[src/rtl/freq_gate_controller_if.sv]
// freq_gate_controller_if
//   Groups the measurement signal, run control and result outputs of the
//   frequency gate controller.
//   SignalIn : measured signal, asynchronous to the controller clock
//   Enable   : high runs continuous measure cycles, low parks the controller
//   Binary   : latched edge count (clamped to MAX_COUNT), feeds the BCD path
//   Overflow : latched count exceeded MAX_COUNT
//   Valid    : one-cycle pulse when Binary/Overflow take a new result
//   Gating   : high while the gate window is open
//   master drives SignalIn/Enable; slave (the controller) drives the results.
interface freq_gate_controller_if;
  logic        SignalIn;
  logic        Enable;
  logic [31:0] Binary;
  logic        Overflow;
  logic        Valid;
  logic        Gating;

  modport master (
    output SignalIn,
    output Enable,
    input  Binary,
    input  Overflow,
    input  Valid,
    input  Gating
  );

  modport slave (
    input  SignalIn,
    input  Enable,
    output Binary,
    output Overflow,
    output Valid,
    output Gating
  );
endinterface

[src/rtl/freq_gate_controller.sv]
// freq_gate_controller
//   Counts rising edges of SignalIn over a gate window of GATE_CYCLES clocks,
//   latches the count (clamped to MAX_COUNT, with Overflow), then waits
//   HOLD_CYCLES clocks before the next window while Enable stays high.
//   Clock : sole clock, rising edge
//   Reset : synchronous, active-high
//   bus   : slave side of freq_gate_controller_if (SignalIn, Enable in;
//           Binary, Overflow, Valid, Gating out)
//
//   state   | meaning
//   --------+----------------------------------------------------------
//   S_IDLE  | parked, Gating low, waits for Enable
//   S_GATE  | window open, edge pulses counted, timer runs GATE_CYCLES
//   S_LATCH | single cycle, new result visible with Valid high
//   S_HOLD  | idle gap of HOLD_CYCLES cycles before the next window
module freq_gate_controller #(
  parameter int unsigned GATE_CYCLES = 100000000,
  parameter int unsigned HOLD_CYCLES = 1000000,
  parameter int unsigned MAX_COUNT   = 9999
) (
  input logic                    Clock,
  input logic                    Reset,
  freq_gate_controller_if.slave  bus
);

  localparam int unsigned SPAN = (GATE_CYCLES > HOLD_CYCLES) ? GATE_CYCLES : HOLD_CYCLES;
  // The timer is loaded with CYCLES-1 and counts down to 0.
  localparam int TW = (SPAN < 2) ? 1 : $clog2(SPAN);
  localparam logic [TW-1:0] GATE_LOAD = TW'(GATE_CYCLES - 1);
  localparam logic [TW-1:0] HOLD_LOAD = TW'((HOLD_CYCLES == 0) ? 0 : HOLD_CYCLES - 1);
  localparam logic [31:0]   MAX_VAL   = 32'(MAX_COUNT);

  typedef enum logic [1:0] {
    S_IDLE  = 2'd0,
    S_GATE  = 2'd1,
    S_LATCH = 2'd2,
    S_HOLD  = 2'd3
  } state_e;

  state_e        state_q, state_d;
  logic [TW-1:0] timer_q, timer_d;
  logic [31:0]   count_q, count_d;
  logic [31:0]   binary_q, binary_d;
  logic          overflow_q, overflow_d;
  logic          valid_q, valid_d;
  logic          sync1_q, sync1_d;
  logic          sync2_q, sync2_d;
  logic          sync3_q, sync3_d;
  logic          edge_pulse;

  assign edge_pulse = sync2_q & ~sync3_q;

  always_comb begin
    state_d    = state_q;
    timer_d    = timer_q;
    count_d    = count_q;
    binary_d   = binary_q;
    overflow_d = overflow_q;
    valid_d    = 1'b0;
    sync1_d    = bus.SignalIn;
    sync2_d    = sync1_q;
    sync3_d    = sync2_q;

    case (state_q)
      S_IDLE: begin
        if (bus.Enable) begin
          state_d = S_GATE;
          timer_d = GATE_LOAD;
          count_d = '0;
        end
      end

      S_GATE: begin
        if (!bus.Enable) begin
          state_d = S_IDLE;
        end else begin
          if (edge_pulse && (count_q != '1)) begin
            count_d = count_q + 32'd1;
          end
          if (timer_q == '0) begin
            // Result registers load on the edge into LATCH so that the
            // new value and the Valid pulse are visible during LATCH;
            // count_d already includes an edge in the final gate cycle.
            state_d = S_LATCH;
            valid_d = 1'b1;
            if (count_d > MAX_VAL) begin
              binary_d   = MAX_VAL;
              overflow_d = 1'b1;
            end else begin
              binary_d   = count_d;
              overflow_d = 1'b0;
            end
          end else begin
            timer_d = timer_q - TW'(1);
          end
        end
      end

      S_LATCH: begin
        if (HOLD_CYCLES == 0) begin
          if (bus.Enable) begin
            state_d = S_GATE;
            timer_d = GATE_LOAD;
            count_d = '0;
          end else begin
            state_d = S_IDLE;
          end
        end else begin
          state_d = S_HOLD;
          timer_d = HOLD_LOAD;
        end
      end

      S_HOLD: begin
        if (!bus.Enable) begin
          state_d = S_IDLE;
        end else if (timer_q == '0) begin
          state_d = S_GATE;
          timer_d = GATE_LOAD;
          count_d = '0;
        end else begin
          timer_d = timer_q - TW'(1);
        end
      end

      default: begin
        state_d = S_IDLE;
      end
    endcase
  end

  always_ff @(posedge Clock) begin
    if (Reset) begin
      state_q    <= S_IDLE;
      timer_q    <= '0;
      count_q    <= '0;
      binary_q   <= '0;
      overflow_q <= 1'b0;
      valid_q    <= 1'b0;
      sync1_q    <= 1'b0;
      sync2_q    <= 1'b0;
      sync3_q    <= 1'b0;
    end else begin
      state_q    <= state_d;
      timer_q    <= timer_d;
      count_q    <= count_d;
      binary_q   <= binary_d;
      overflow_q <= overflow_d;
      valid_q    <= valid_d;
      sync1_q    <= sync1_d;
      sync2_q    <= sync2_d;
      sync3_q    <= sync3_d;
    end
  end

  assign bus.Binary   = binary_q;
  assign bus.Overflow = overflow_q;
  assign bus.Valid    = valid_q;
  assign bus.Gating   = (state_q == S_GATE);

endmodule
[src/flat_wrapper.sv]
// flat-port wrapper written by rule: the top's interface ports become plain ports
module freq_gate_controller_flat 
#(
  parameter int unsigned GATE_CYCLES = 100000000,
  parameter int unsigned HOLD_CYCLES = 1000000,
  parameter int unsigned MAX_COUNT   = 9999
)
  (Clock, Reset, bus_SignalIn, bus_Enable, bus_Binary, bus_Overflow, bus_Valid, bus_Gating);
  freq_gate_controller_if bus_i ();
  input logic Clock;
  input logic Reset;
  input wire logic [$bits(bus_i.SignalIn)-1:0] bus_SignalIn;
  input wire logic [$bits(bus_i.Enable)-1:0] bus_Enable;
  output wire logic [$bits(bus_i.Binary)-1:0] bus_Binary;
  output wire logic [$bits(bus_i.Overflow)-1:0] bus_Overflow;
  output wire logic [$bits(bus_i.Valid)-1:0] bus_Valid;
  output wire logic [$bits(bus_i.Gating)-1:0] bus_Gating;
  assign bus_i.SignalIn = bus_SignalIn;
  assign bus_i.Enable = bus_Enable;
  assign bus_Binary = bus_i.Binary;
  assign bus_Overflow = bus_i.Overflow;
  assign bus_Valid = bus_i.Valid;
  assign bus_Gating = bus_i.Gating;
  freq_gate_controller #(.GATE_CYCLES(GATE_CYCLES), .HOLD_CYCLES(HOLD_CYCLES), .MAX_COUNT(MAX_COUNT)) u_core (.Clock(Clock), .Reset(Reset), .bus(bus_i));
endmodule
[config.mk]
export PLATFORM = asap7
export DESIGN_NAME = freq_gate_controller_flat
export DESIGN_NICKNAME = d
export VERILOG_FILES = /design/src/rtl/freq_gate_controller_if.sv /design/src/rtl/freq_gate_controller.sv /design/src/flat_wrapper.sv
export SDC_FILE = /design/constraint.sdc
export NUM_CORES = 1
export LEC_CHECK = 0
export BUFFER_PORTS_ARGS = -buffer_cell BUFx2_ASAP7_75t_R
export CELL_PAD_IN_SITES_DETAIL_PLACEMENT = 0
export CELL_PAD_IN_SITES_GLOBAL_PLACEMENT = 1
export CORE_ASPECT_RATIO = 0.9
export CORE_UTILIZATION = 40
export CORNER = WC
export DETAILED_ROUTE_END_ITERATION = 10
export PLACE_DENSITY_LB_ADDON = 0.1
export SETUP_SLACK_MARGIN = 10.0
export SLEW_MARGIN = 10
export SYNTH_ARGS = -nofsm -noshare
export SYNTH_HDL_FRONTEND = slang
export SYNTH_SLANG_ARGS = --single-unit
[constraint.sdc]
# times in ps, capacitances in fF
create_clock -name Clock -period 1570 [get_ports Clock]
set_input_delay 235.5 -clock Clock [delete_from_list [all_inputs] [get_ports Clock]]
set_output_delay 235.5 -clock Clock [all_outputs]
set_load 1 [all_outputs]
Yosys cells after proc, flatten, opt, wreduce, memory -nomap -nowiden
Index checks and enable logic that the tools add are counted.

storage, ports and cells
  bits of input ports = 4
  output and inout bits = 35
  memory bits (read-only) = 0
  memory bits (writable) = 0
  logic and storage cells = 59
  memories = 0
  latch bits = 0
  register bits after elaboration = 98

cells by class
  equal/unequal tests = 11
  multiply operators = 0
  $lt $le $gt $ge = 1
  $add $sub $neg = 2
  bitwise logic cells = 4
  mux-type cells = 23
  div/mod/pow operators = 0
  reduce and logical (&&, ||, !) cells = 9
  shift-type cells = 0

operators with widths
  cell                     count
  $mux W32                 8
  $mux W27                 5
  $pmux W27 S4             1
  $pmux W32 S3             1
  $add A32 B1 Y32 const B  1
  $gt A32 B14 Y1 const B   1
  $ne A32 B32 Y1 const B   1
  $logic_not A27 Y1        1
  $sub A27 B1 Y27 const B  1
  $mux W2                  5
  $ne A2 B2 Y1 const B     4
  $pmux W2 S4              1
  $ne A3 B2 Y1 const B     2
  $reduce_and A3 Y1        2
  $reduce_and A5 Y1        1
  $eq A2 B2 Y1 const B     2
  $reduce_and A4 Y1        1
  $not A1 Y1               3
  $reduce_bool A3 Y1       1
  $reduce_or A3 Y1         1
  $eq A2 B1 Y1 const B     1
  $logic_not A2 Y1         1
  $mux W1                  2
  $ne A2 B1 Y1 const B     1
  2 further kinds          2

Logic depth before layout (Yosys ltp)
Gate-level depths: netlist of run 1.

  depth after elaboration = 8
  mapped depth = 12
  depth with buffers taken out = 8

Worst setup path before layout of run 1
Ideal clock, no wire load.

  path type = reg-to-reg
  start point = reg u_core.count_q[7]
  end point = reg u_core.binary_q[7], in the netlist u_core.bus.Binary[7]
  setup time = 27.3 ps
  period minus slack after synthesis = 665.1 ps
  slack = 904.9 ps
  cell stages (with the launch flop) = 12
  data required time = 1542.7 ps
  data arrival time = 637.8 ps
  buffers on the path = 3
  cell sequence = DFFHQNx1 > BUFx6f > OR5x1 > OR4x1 > OR4x2 > OR2x2 > XNOR2x2 > AND4x2 > AND5x2 > BUFx12f > AO32x1 > BUFx3

on the way
  cells in the longest elaborated chain, start to end = 7
  elaborated cells between the ends (all ways) = 8
  those cells by class = add/sub: 1; order compare: 1; eq/ne: 1; mux: 4; reduce/logical: 1

RTL lines
  item                                                     RTL line                     text
  from (decl)                                              freq_gate_controller.sv:42   logic [31:0] count_q, count_d;
  from (signal assigned)                                   freq_gate_controller.sv:146  count_q <= count_d;
  branches (longest 2 deep; another with $add A32 B1 Y32)  n/a
  $mux W32 (*)                                             freq_gate_controller.sv:77   if (edge_pulse && (count_q != '1)) begin
  $mux W32 (*)                                             freq_gate_controller.sv:74   if (!bus.Enable) begin
  $mux W32 (*)                                             freq_gate_controller.sv:64   case (state_q)
  $gt A32 B14 Y1                                           freq_gate_controller.sv:86   if (count_d > MAX_VAL) begin
  $mux W32 (*)                                             freq_gate_controller.sv:86
  to (signal assigned)                                     freq_gate_controller.sv:147  binary_q <= binary_d;
  to (decl)                                                freq_gate_controller.sv:43   logic [31:0] binary_q, binary_d;

Mark *: on every way between the ends. The select of a mux whose other input is x is not followed.
A chain may end at the register's enable or synchronous reset.

Worst setup path after layout of run 1
  start point = reg u_core.state_q[0]
  end point = out bus_Gating

on the way
  cells in the longest elaborated chain, start to end = 1

RTL lines
  item                    RTL line                     text
  from (decl)             freq_gate_controller.sv:40   state_e state_q, state_d;
  from (signal assigned)  freq_gate_controller.sv:144  state_q <= state_d;
  $eq A2 B1 Y1            freq_gate_controller.sv:159  assign bus.Gating = (state_q == S_GATE);
  to (decl)               flat_wrapper.sv:17           output wire logic [$bits(bus_i.Gating)-1:0] bus_Gating;

No other way between the ends.

==> summary.md, run 1 <==
| Metric | Value |
|---|---|
| Max Cap Viol | 0 |
| Row count | 47 |
| Worst slew pin tran | 259 ps |
| Critical path's most frequent cell | BUFx2 |
| Period utilisation layout | 0.590 |
| Total grt overflow | 0 |
| Synth cell types | 43 |
| Max-slew violation count | 0 |
| Starting density of the core | 0.410 |
| First-pass GRT wire length | 2410 µm |
| Max Clk Rate | 1.08 GHz |
| Startpoint Class | register |
| Antenna-violating nets left | 0 |
| Htree depth | 3 |
| Fillers | 940 |
| Status | completed |
| Main combinational cell family by area after synthesis | simple AND/OR/NAND/NOR gates |
| Final nets | 598 |
| FF+latch count, synth | 80 |
| Crit. End Element | output pin |
| Most frequent cell after synthesis | DFFHQNx1 |
| DIE AREA | 245 µm² |
| Cell taking the most area after synthesis | DFFHQNx1 |
| CTS tree | done |
| Simple-Gate Fraction of Synth Area | 0.279 |
| Placement Setup Slack | 760 ps |
| Post-synthesis xor/xnor area fraction | 0.0518 |
| Clock Latency Late Sink | 96 ps |
| DP HPWL | 1060 µm |
| Mapped Avg Cell Area | 0.121 µm² |
| CTS root buf | BUFx4 |
| Largest fanout on the critical path | 27 |
| Hold WC Path Type | register to register |
| Crit-path max cell delay | 121 ps |
| Max transition margin | 0.189 |
| Compound-gate portion of the synthesized area | 0.242 |
| GRT Total Usage | 0.0762 |
| Die Wd | 16.4 µm |
| Largest net degree at the start of global routing | 49 |
| Adder-Cell Fraction of Synth Area | 0 |
| Io pins | 39 |
| Worst endpoint required time | 1335 ps |
| Setup TNS | 0 ps |
| Routability congestion estimate | 0.552 |
| Post-Synthesis Cells | 616 |
| Lkg Pwr | 933 nW |
| Port bufs | 20 |
| Synth Flop Type | DFFHQNx1 |
| Antenna Cells | 0 |
| Synthesized cell area | 74.7 µm² |
| Fin. Hold Viols | 0 |
| Total CTS buffers | 9 |
| DRT Pass-1 Iters | 3 |
| Worst EP arrival | 691 ps |
| Crit Path Category | register to output pin |
| Post-CTS sizing | 0 |
| Sequential fraction of the synthesis area | 0.312 |
| Vias/cell | 7.52 |
| Skew final | 6.99 ps |
| DRC Markers | 0 |
| Synth-to-layout area growth | 2.05% |
| Final wirelength | 1520 µm |
| Routed length per placed instance | 2.19 µm |
| Max Root-Sink Buffers | 2 |
| Vias in the first global route | 4739 |
| Post-CTS Setup Bufs | 0 |
| VDD IR-drop max | 0.399 mV |
| Clk sinks | 80 |
| Vias | 5212 |
| Cts hold-fix bufs | 0 |
| Core Box Area | 182 µm² |
| Tmin final | 926 ps |
| YS warnings | 1 |
| Share of the synthesized area in the top cell type | 0.313 |
| Async SR Flop Fraction | 0 |
| Share of layout cells above drive strength 1 | 0.294 |
| Worst-path clk slew | 41 ps |
| Commonest cells in the netlist | DFFHQNx1, BUFx2, INVx1 |
| Crit path cell chain | BUFx2 -> INVx1 -> NAND2x1 -> BUFx2 -> INVx1 -> BUFx2 |
| Pwr dens | 1320 mW/mm² |
| Die H | 15.0 µm |
| Slowest stage cell, crit path | INVx1 |
| Drt initial violations | 119 |
| Worst setup margin | 644 ps |
| Unrepaired setup endpoints after global routing | no |
| Synth area leaders | DFFHQNx1, OA21x2, BUFx2, AO21x1, NOR2x1 |
| Final setup violating endpoints | 0 |
## layout by cell type (no fill, tap or decap), types with 18 or more instances in the layout
master and n:
BUFx2 24, AOI21x1 18, TIELOx1 18, DFFHQNx1 80
AO21x1 40, OA21x2 55, INVx1 58, OR3x1 38
XNOR2x2 21, NOR2x1 39, AND2x2 19, AND3x1 33
## metrics by stage
stage / std cells / hold slack, ps / instance area (µm²) / util / total power, mW
finish: 693 / 71.8 / 76.2 / 0.418 / 0.100
global route: 693 / 76.3 / 76.2 / 0.418 / 0.103
CTS: 693 / 72.2 / 76.2 / 0.418 / 0.101
detailed placement: 677 / 72.5 / 73.9 / 0.406 / 0.0642
global placement: 677 / 71.9 / 73.9 / 0.406 / 0.0642
floorplan: 633 / 71.7 / 75.4 / - / 0.0641
## cells by family (layout without fill, tap and decap cells)
logic type,after synthesis,after routing
xor gates and xnor gates,24,24
buffers and inverters,133,99
DFF,80,80
AOI/OAI and AO/OA,165,165
other,1,18
and+or+nand+nor,213,213
## worst paths after layout
path / startpoint / to / slack (ps) / depth (start not counted)
worst max-delay path: u_core.state_q[0] / bus_Gating / 644 / 6
worst max register to register: u_core.state_q[0] / u_core.timer_q[12] / 742 / 10
worst min register to register: u_core.sync1_q / u_core.sync2_q / 72 / 1
worst min-delay path: u_core.sync1_q / u_core.sync2_q / 72 / 1
## per-layer routing
metal	global-route usage	vias to the layer above	wire (µm)
M5	0.0152	0	19
M3	0.136	197	666
M6	0	0	0
M7	0	-	0
M4	0.0238	13	106
M2	0.199	2927	725
M1	-	2075	-
## critical path, delay by kind of cell, from the launching register on
kind / cells / cell delay (ps)
flops: 1 / 79
buf+inv: 5 / 456
simple gates: 1 / 39
## power by group
part | switching (mW) | internal (mW) | total [mW]
sequential | 0.00149 | 0.0484 | 0.0501
clock | 0.0182 | 0.0197 | 0.0379
combinational | 0.00649 | 0.00501 | 0.0122
total | 0.0261 | 0.0731 | 0.100
## state kept, by name, indices dropped and copies added, names as in the netlist
signal               cells
u_core.bus.Binary       14
u_core.state_q           2
u_core.bus.Valid         1
u_core.timer_q          27
u_core.sync1_q           1
u_core.sync3_q           1
u_core.bus.Overflow      1
u_core.count_q          32
u_core.sync2_q           1
## layout make-up
| class | count | area (µm²) | share of cell area |
|---|---|---|---|
| multi-input combinational | 402 | 42.7 | 0.561 |
| sequential | 80 | 23.3 | 0.306 |
| tap | 94 | 2.74 | 0.0360 |
| inverter | 59 | 2.60 | 0.0341 |
| clock buffer | 12 | 1.87 | 0.0245 |
| timing repair buffer | 24 | 1.76 | 0.0232 |
| tie | 18 | 0.787 | 0.0103 |
| clock inverter | 4 | 0.365 | 0.00478 |
Power figures use the tool's default switching activity.
==> inputs of run 2 (changes only) <==
==> constraint.sdc (replaced) <==
# times in ps, capacitances in fF
create_clock -name Clock -period 755 [get_ports Clock]
set_input_delay 113.25 -clock Clock [delete_from_list [all_inputs] [get_ports Clock]]
set_output_delay 113.25 -clock Clock [all_outputs]
set_load 1 [all_outputs]
==> summary.md, run 2 (synthesized netlist as in run 1, its figures left out) <==
| Metric | Value |
|---|---|
| Critical path's most frequent cell | OR5x1 |
| Worst slew pin tran | 270 ps |
| Fillers | 910 |
| Hold WC Path Type | input port to register |
| Vias/cell | 7.69 |
| Largest fanout on the critical path | 14 |
| Lkg Pwr | 926 nW |
| Pwr dens | 2540 mW/mm² |
| Internal power | 0.137 mW |
| Vias in the first global route | 4770 |
| DRT Pass-1 Iters | 4 |
| Total CTS buffers | 9 |
| Most frequent cells in the layout | DFFHQNx1, INVx1, OA21x2 |
| Clk pwr share | 0.333 |
| Total grt overflow | 0 |
| Unrepaired setup endpoints after global routing | no |
| Final wirelength | 1570 µm |
| Fin. Hold Viols | 0 |
| Switching share of power | 0.285 |
| Drt initial violations | 132 |
| Post-CTS sizing | 0 |
| Worst endpoint required time | 830 ps |
| Max reg flops | 32 |
| Port bufs | 20 |
| Largest net degree at the start of global routing | 49 |
| Flip-flop and latch area | 23.3 µm² |
| Post-CTS Setup Bufs | 0 |
| Clock Latency Late Sink | 97 ps |
| Slowest stage cell, crit path | DFFHQNx1 |
| DIE AREA | 245 µm² |
| Worst EP arrival | 780 ps |
| Starting density of the core | 0.410 |
| Synth-to-layout area growth | 2.01% |
| Die Wd | 16.4 µm |
| Cts hold-fix bufs | 0 |
| Crit-path max cell delay | 112 ps |
| Final nets | 602 |
| DRC Markers | 0 |
| Routability congestion estimate | 0.556 |
| CTS root buf | BUFx4 |
| Io pins | 39 |
| Max Clk Rate | 1.42 GHz |
| Placed Area | 74.2 µm² |
| Max Root-Sink Buffers | 2 |
| Max Cap Viol | 0 |
| Commonest non-fill, non-tap cell in the layout | DFFHQNx1 |
| DP HPWL | 1080 µm |
| Row count | 47 |
| Flop pwr share | 0.538 |
| Footprint of the multi-input gates | 42.7 µm² |
| Routed length per placed instance | 2.25 µm |
| Worst setup margin | 50.1 ps |
| Crit. End Element | register |
| Finished Cell Area | 76.2 µm² |
| Vias | 5362 |
| Share of layout cells above drive strength 1 | 0.299 |
| Status | completed |
| Antenna Cells | 0 |
| GRT Total Usage | 0.0782 |
| Startpoint Class | register |
| Worst-path clk slew | 40 ps |
| CTS tree | done |
| VDD IR-drop max | 1.02 mV |
| Max transition margin | 0.157 |
| Crit path cell chain | OR5x1 -> OR4x1 -> OAI21x1 -> OR5x1 -> XNOR2x2 -> AO31x2 -> AND5x2 -> AO32x1 |
| Top reg by flops | u_core.count_q |
| Core Box Area | 182 µm² |
| Final setup violating endpoints | 0 |
| Antenna-violating nets left | 0 |
| Net Sw Power | 0.0550 mW |
| Die H | 15.0 µm |
| Skew final | 7.19 ps |
| Tmin final | 705 ps |
| Placement Setup Slack | 62.3 ps |
| Comb power frac | 0.129 |
| First-pass GRT wire length | 2450 µm |
| WHS | 42.2 ps |
| Setup TNS | 0 ps |
| Clk sinks | 80 |
| Htree depth | 3 |
| Period utilisation layout | 0.934 |
| Max-slew violation count | 0 |
| Crit Path Category | register to register |
| R2R setup slack | 50 ps |
-- run 2: cell count changes in the layout (fill, tap and decap cells not counted), sizes merged --
cell / change
BUF: +3
CKINVDC: +1
-- run 2: layout make-up --
cell class,count,share of cell area
clock buffers,11,0.0163
clock inverters,5,0.00881
inverters,59,0.0341
multi-input cells,402,0.561
flip-flops and latches,80,0.306
well taps,94,0.0360
tie cells,18,0.0103
repair buffers,28,0.0270
-- run 2: power by group through the flow --
| stage | Sequential [mW] | Combinational, mW | Clock [mW] |
|---|---|---|---|
| 6_report | 0.104 | 0.0249 | 0.0643 |
| 5_1_grt | 0.104 | 0.0262 | 0.0682 |
| 4_1_cts | 0.104 | 0.0249 | 0.0657 |
| 3_5_place_dp | 0.108 | 0.0248 | 0 |
| 3_3_place_gp | 0.108 | 0.0248 | 0 |
| 2_1_floorplan | 0.108 | 0.0246 | 0 |
-- run 2: metrics by stage --
step            util  std cells  power, mW
6_report       0.418        697      0.193
5_1_grt        0.418        697      0.199
4_1_cts        0.418        697      0.195
3_5_place_dp   0.407        681      0.133
3_3_place_gp   0.407        681      0.133
2_1_floorplan      -        633      0.132
-- run 2: path summary, 6_finish.rpt --
check | cells after the start | end | start
worst min-delay path | 2 | u_core.sync1_q | bus_SignalIn
worst max register to register | 8 | u_core.bus.Binary[6] | u_core.count_q[25]
worst min register to register | 1 | u_core.sync2_q | u_core.sync1_q
worst max-delay path | 8 | u_core.bus.Binary[6] | u_core.count_q[25]
-- run 2: per-layer routing --
metal | part of all wire | wire length [µm] | GRT usage | vias to the layer above
M6 | 0 | 0 | 0 | 0
M7 | 0 | 0 | 0 | -
M3 | 0.45 | 698 | 0.139 | 265
M5 | 0.012 | 18 | 0.0142 | 0
M1 | - | - | - | 2084
M4 | 0.087 | 136 | 0.0257 | 18
M2 | 0.45 | 712 | 0.205 | 2995
-- run 2: worst max-delay path: cells and delay by family (launching register included) --
kind | cells | cell delay [ps]
AO/OA/AOI/OAI | 3 | 179
XOR/XNOR | 1 | 48
flip-flops | 1 | 112
AND/OR/NAND/NOR | 4 | 337
==> inputs of run 3 (changes only) <==
--- a/config.mk
+++ b/config.mk
@@ -5,6 +5,7 @@
 export SDC_FILE = /design/constraint.sdc
 export NUM_CORES = 1
 export LEC_CHECK = 0
+export ABC_AREA = 1
 export BUFFER_PORTS_ARGS = -buffer_cell BUFx2_ASAP7_75t_R
 export CELL_PAD_IN_SITES_DETAIL_PLACEMENT = 0
 export CELL_PAD_IN_SITES_GLOBAL_PLACEMENT = 1
==> summary.md, run 3 <==
| Metric | Value |
|---|---|
| Final nets | 754 |
| Top sig layer | M5 |
| Synth-to-layout area growth | 5.54% |
| Skew final | 8.07 ps |
| Max transition margin | 0.208 |
| Sequential fraction of the synthesis area | 0.273 |
| Fillers | 1133 |
| Status | completed |
| Placement Setup Slack | 67.9 ps |
| Cell taking the most area after synthesis | DFFHQNx1 |
| DR WL M3 | 757 µm |
| Worst slew pin tran | 254 ps |
| Antenna-violating nets left | 0 |
| Period utilisation layout | 0.913 |
| Drt initial violations | 83 |
| Flip-flop and latch area | 23.3 µm² |
| DRT Pass-1 Iters | 3 |
| Die H | 15.9 µm |
| Final wirelength | 1800 µm |
| Port bufs | 20 |
| Most frequent cells in the layout | NOR2x1, NAND2x1, INVx1 |
| Setup TNS | 0 ps |
| Total grt overflow | 0 |
| Worst-path clk slew | 37 ps |
| Pwr dens | 2540 mW/mm² |
| Max reg flops | 32 |
| Vias | 5799 |
| FF+latch count, synth | 80 |
| Synthesized cell area | 85.3 µm² |
| Synth cell types | 34 |
| Footprint of the multi-input gates | 54.1 µm² |
| First-pass GRT wire length | 2820 µm |
| Max Root-Sink Buffers | 2 |
| Io pins | 39 |
| Hold WC Path Type | input port to register |
| Unrepaired setup endpoints after global routing | no |
| Most frequent cell after synthesis | NOR2x1 |
| Total CTS buffers | 9 |
| Share of layout cells above drive strength 1 | 0.256 |
| Antenna Cells | 0 |
| Row count | 51 |
| Share of the synthesized area in the top cell type | 0.273 |
| Lkg Pwr | 1000 nW |
| Largest fanout on the critical path | 9 |
| Largest net degree at the start of global routing | 40 |
| Routed length per placed instance | 2.09 µm |
| Post-CTS Setup Bufs | 0 |
| Commonest non-fill, non-tap cell in the layout | NOR2x1 |
| VDD IR-drop max | 0.907 mV |
| Core Box Area | 211 µm² |
| Cts hold-fix bufs | 0 |
| Worst EP arrival | 763 ps |
| Clk sinks | 80 |
| DRC Markers | 0 |
| Routability congestion estimate | 0.564 |
| Max Cap Viol | 0 |
| Fin. Hold Viols | 0 |
| Htree depth | 3 |
| Synth area leaders | DFFHQNx1, NOR2x1, NAND2x1, OAI21x1, AOI21x1 |
| DP HPWL | 1370 µm |
| Starting density of the core | 0.404 |
| Final setup violating endpoints | 0 |
| DIE AREA | 276 µm² |
| Mapped Avg Cell Area | 0.116 µm² |
| GRT Total Usage | 0.0812 |
| Max-slew violation count | 0 |
| YS warnings | 1 |
| Worst setup margin | 65.8 ps |
| Post-CTS sizing | 0 |
| Top reg by flops | u_core.count_q |
| Async SR Flop Fraction | 0 |
| CTS root buf | BUFx4 |
| Max Clk Rate | 1.45 GHz |
| Commonest cells in the netlist | NOR2x1, NAND2x1, INVx1 |
| WL M4 | 124 µm |
| Post-Synthesis Cells | 735 |
| Die Wd | 17.4 µm |
| Synth Flop Type | DFFHQNx1 |
| Tmin final | 689 ps |
| Crit Path Category | register to register |
| Vias/cell | 6.77 |
| Clock Latency Late Sink | 96 ps |
| Vias in the first global route | 5373 |
| Startpoint Class | register |
| DRT M2 WL | 887 µm |
| Worst endpoint required time | 828 ps |
| Crit. End Element | register |
| CTS tree | done |
run 3: power by group:
part | switching, mW | internal (mW)
sequential | 0.00552 | 0.103
combinational | 0.0263 | 0.0174
clock | 0.0363 | 0.0398
total | 0.0681 | 0.160
run 3: kinds of logic (layout without fill, tap and decap cells):
group	count (synthesis)	count (layout)	synth area share
xor gates and xnor gates	21	21	0.0395
AOI/OAI and AO/OA	185	185	0.236
buffers and inverters	138	141	0.0924
other	1	18	0.000513
and+or+nand+nor	310	310	0.358
DFF	80	80	0.273
run 3: worst max-delay path, stage by stage, from the launching register on:
cell and delay, ps:
DFFHQNx1 114, NOR2x2 41, NAND2x2 40, NOR2x2 35, AND2x2 46, AOI21x1 76, NAND2x1 44, XOR2x2 55
NAND2x1 32, NOR2x1 26, NAND2x1 30, NOR3x2 42, NAND2x2 39, INVx4 23, AOI21x1 20
run 3: layer usage:
| metal | GRT usage | vias up |
|---|---|---|
| M1 | - | 2338 |
| M2 | 0.223 | 3206 |
| M3 | 0.139 | 234 |
| M4 | 0.0206 | 21 |
| M5 | 0.0145 | 0 |
| M6 | 0 | 0 |
| M7 | 0 | - |
run 3: through the flow:
| step | cell area [µm²] | instances | utilization | power, mW | hold slack, ps |
|---|---|---|---|---|---|
| floorplan | 86.1 | 752 | - | 0.153 | 71.7 |
| global placement | 87.9 | 841 | 0.416 | 0.156 | 72.2 |
| detailed placement | 87.9 | 841 | 0.416 | 0.157 | 72.2 |
| CTS | 90.1 | 857 | 0.426 | 0.231 | 42.4 |
| global route | 90.1 | 857 | 0.426 | 0.236 | 38.9 |
| finish | 90.1 | 857 | 0.426 | 0.229 | 47.0 |
run 3: final cells by class:
cell class              count  share of cell area
clock buffers              14              0.0217
clock inverters             2             0.00194
flip-flops and latches     80               0.259
repair buffers             39              0.0324
well taps                 102              0.0330
tie cells                  18             0.00874
inverters                  86              0.0427
multi-input cells         516               0.600
run 3: path summary, 6_finish.rpt:
kind,start,endpoint,slack [ps],cells past startpoint
setup / recovery,u_core.count_q[16],u_core.bus.Binary[9],66,14
hold / removal,bus_SignalIn,u_core.sync1_q,47,2
setup reg to reg,u_core.count_q[16],u_core.bus.Binary[9],66,14
hold reg to reg,u_core.sync1_q,u_core.sync2_q,72,1
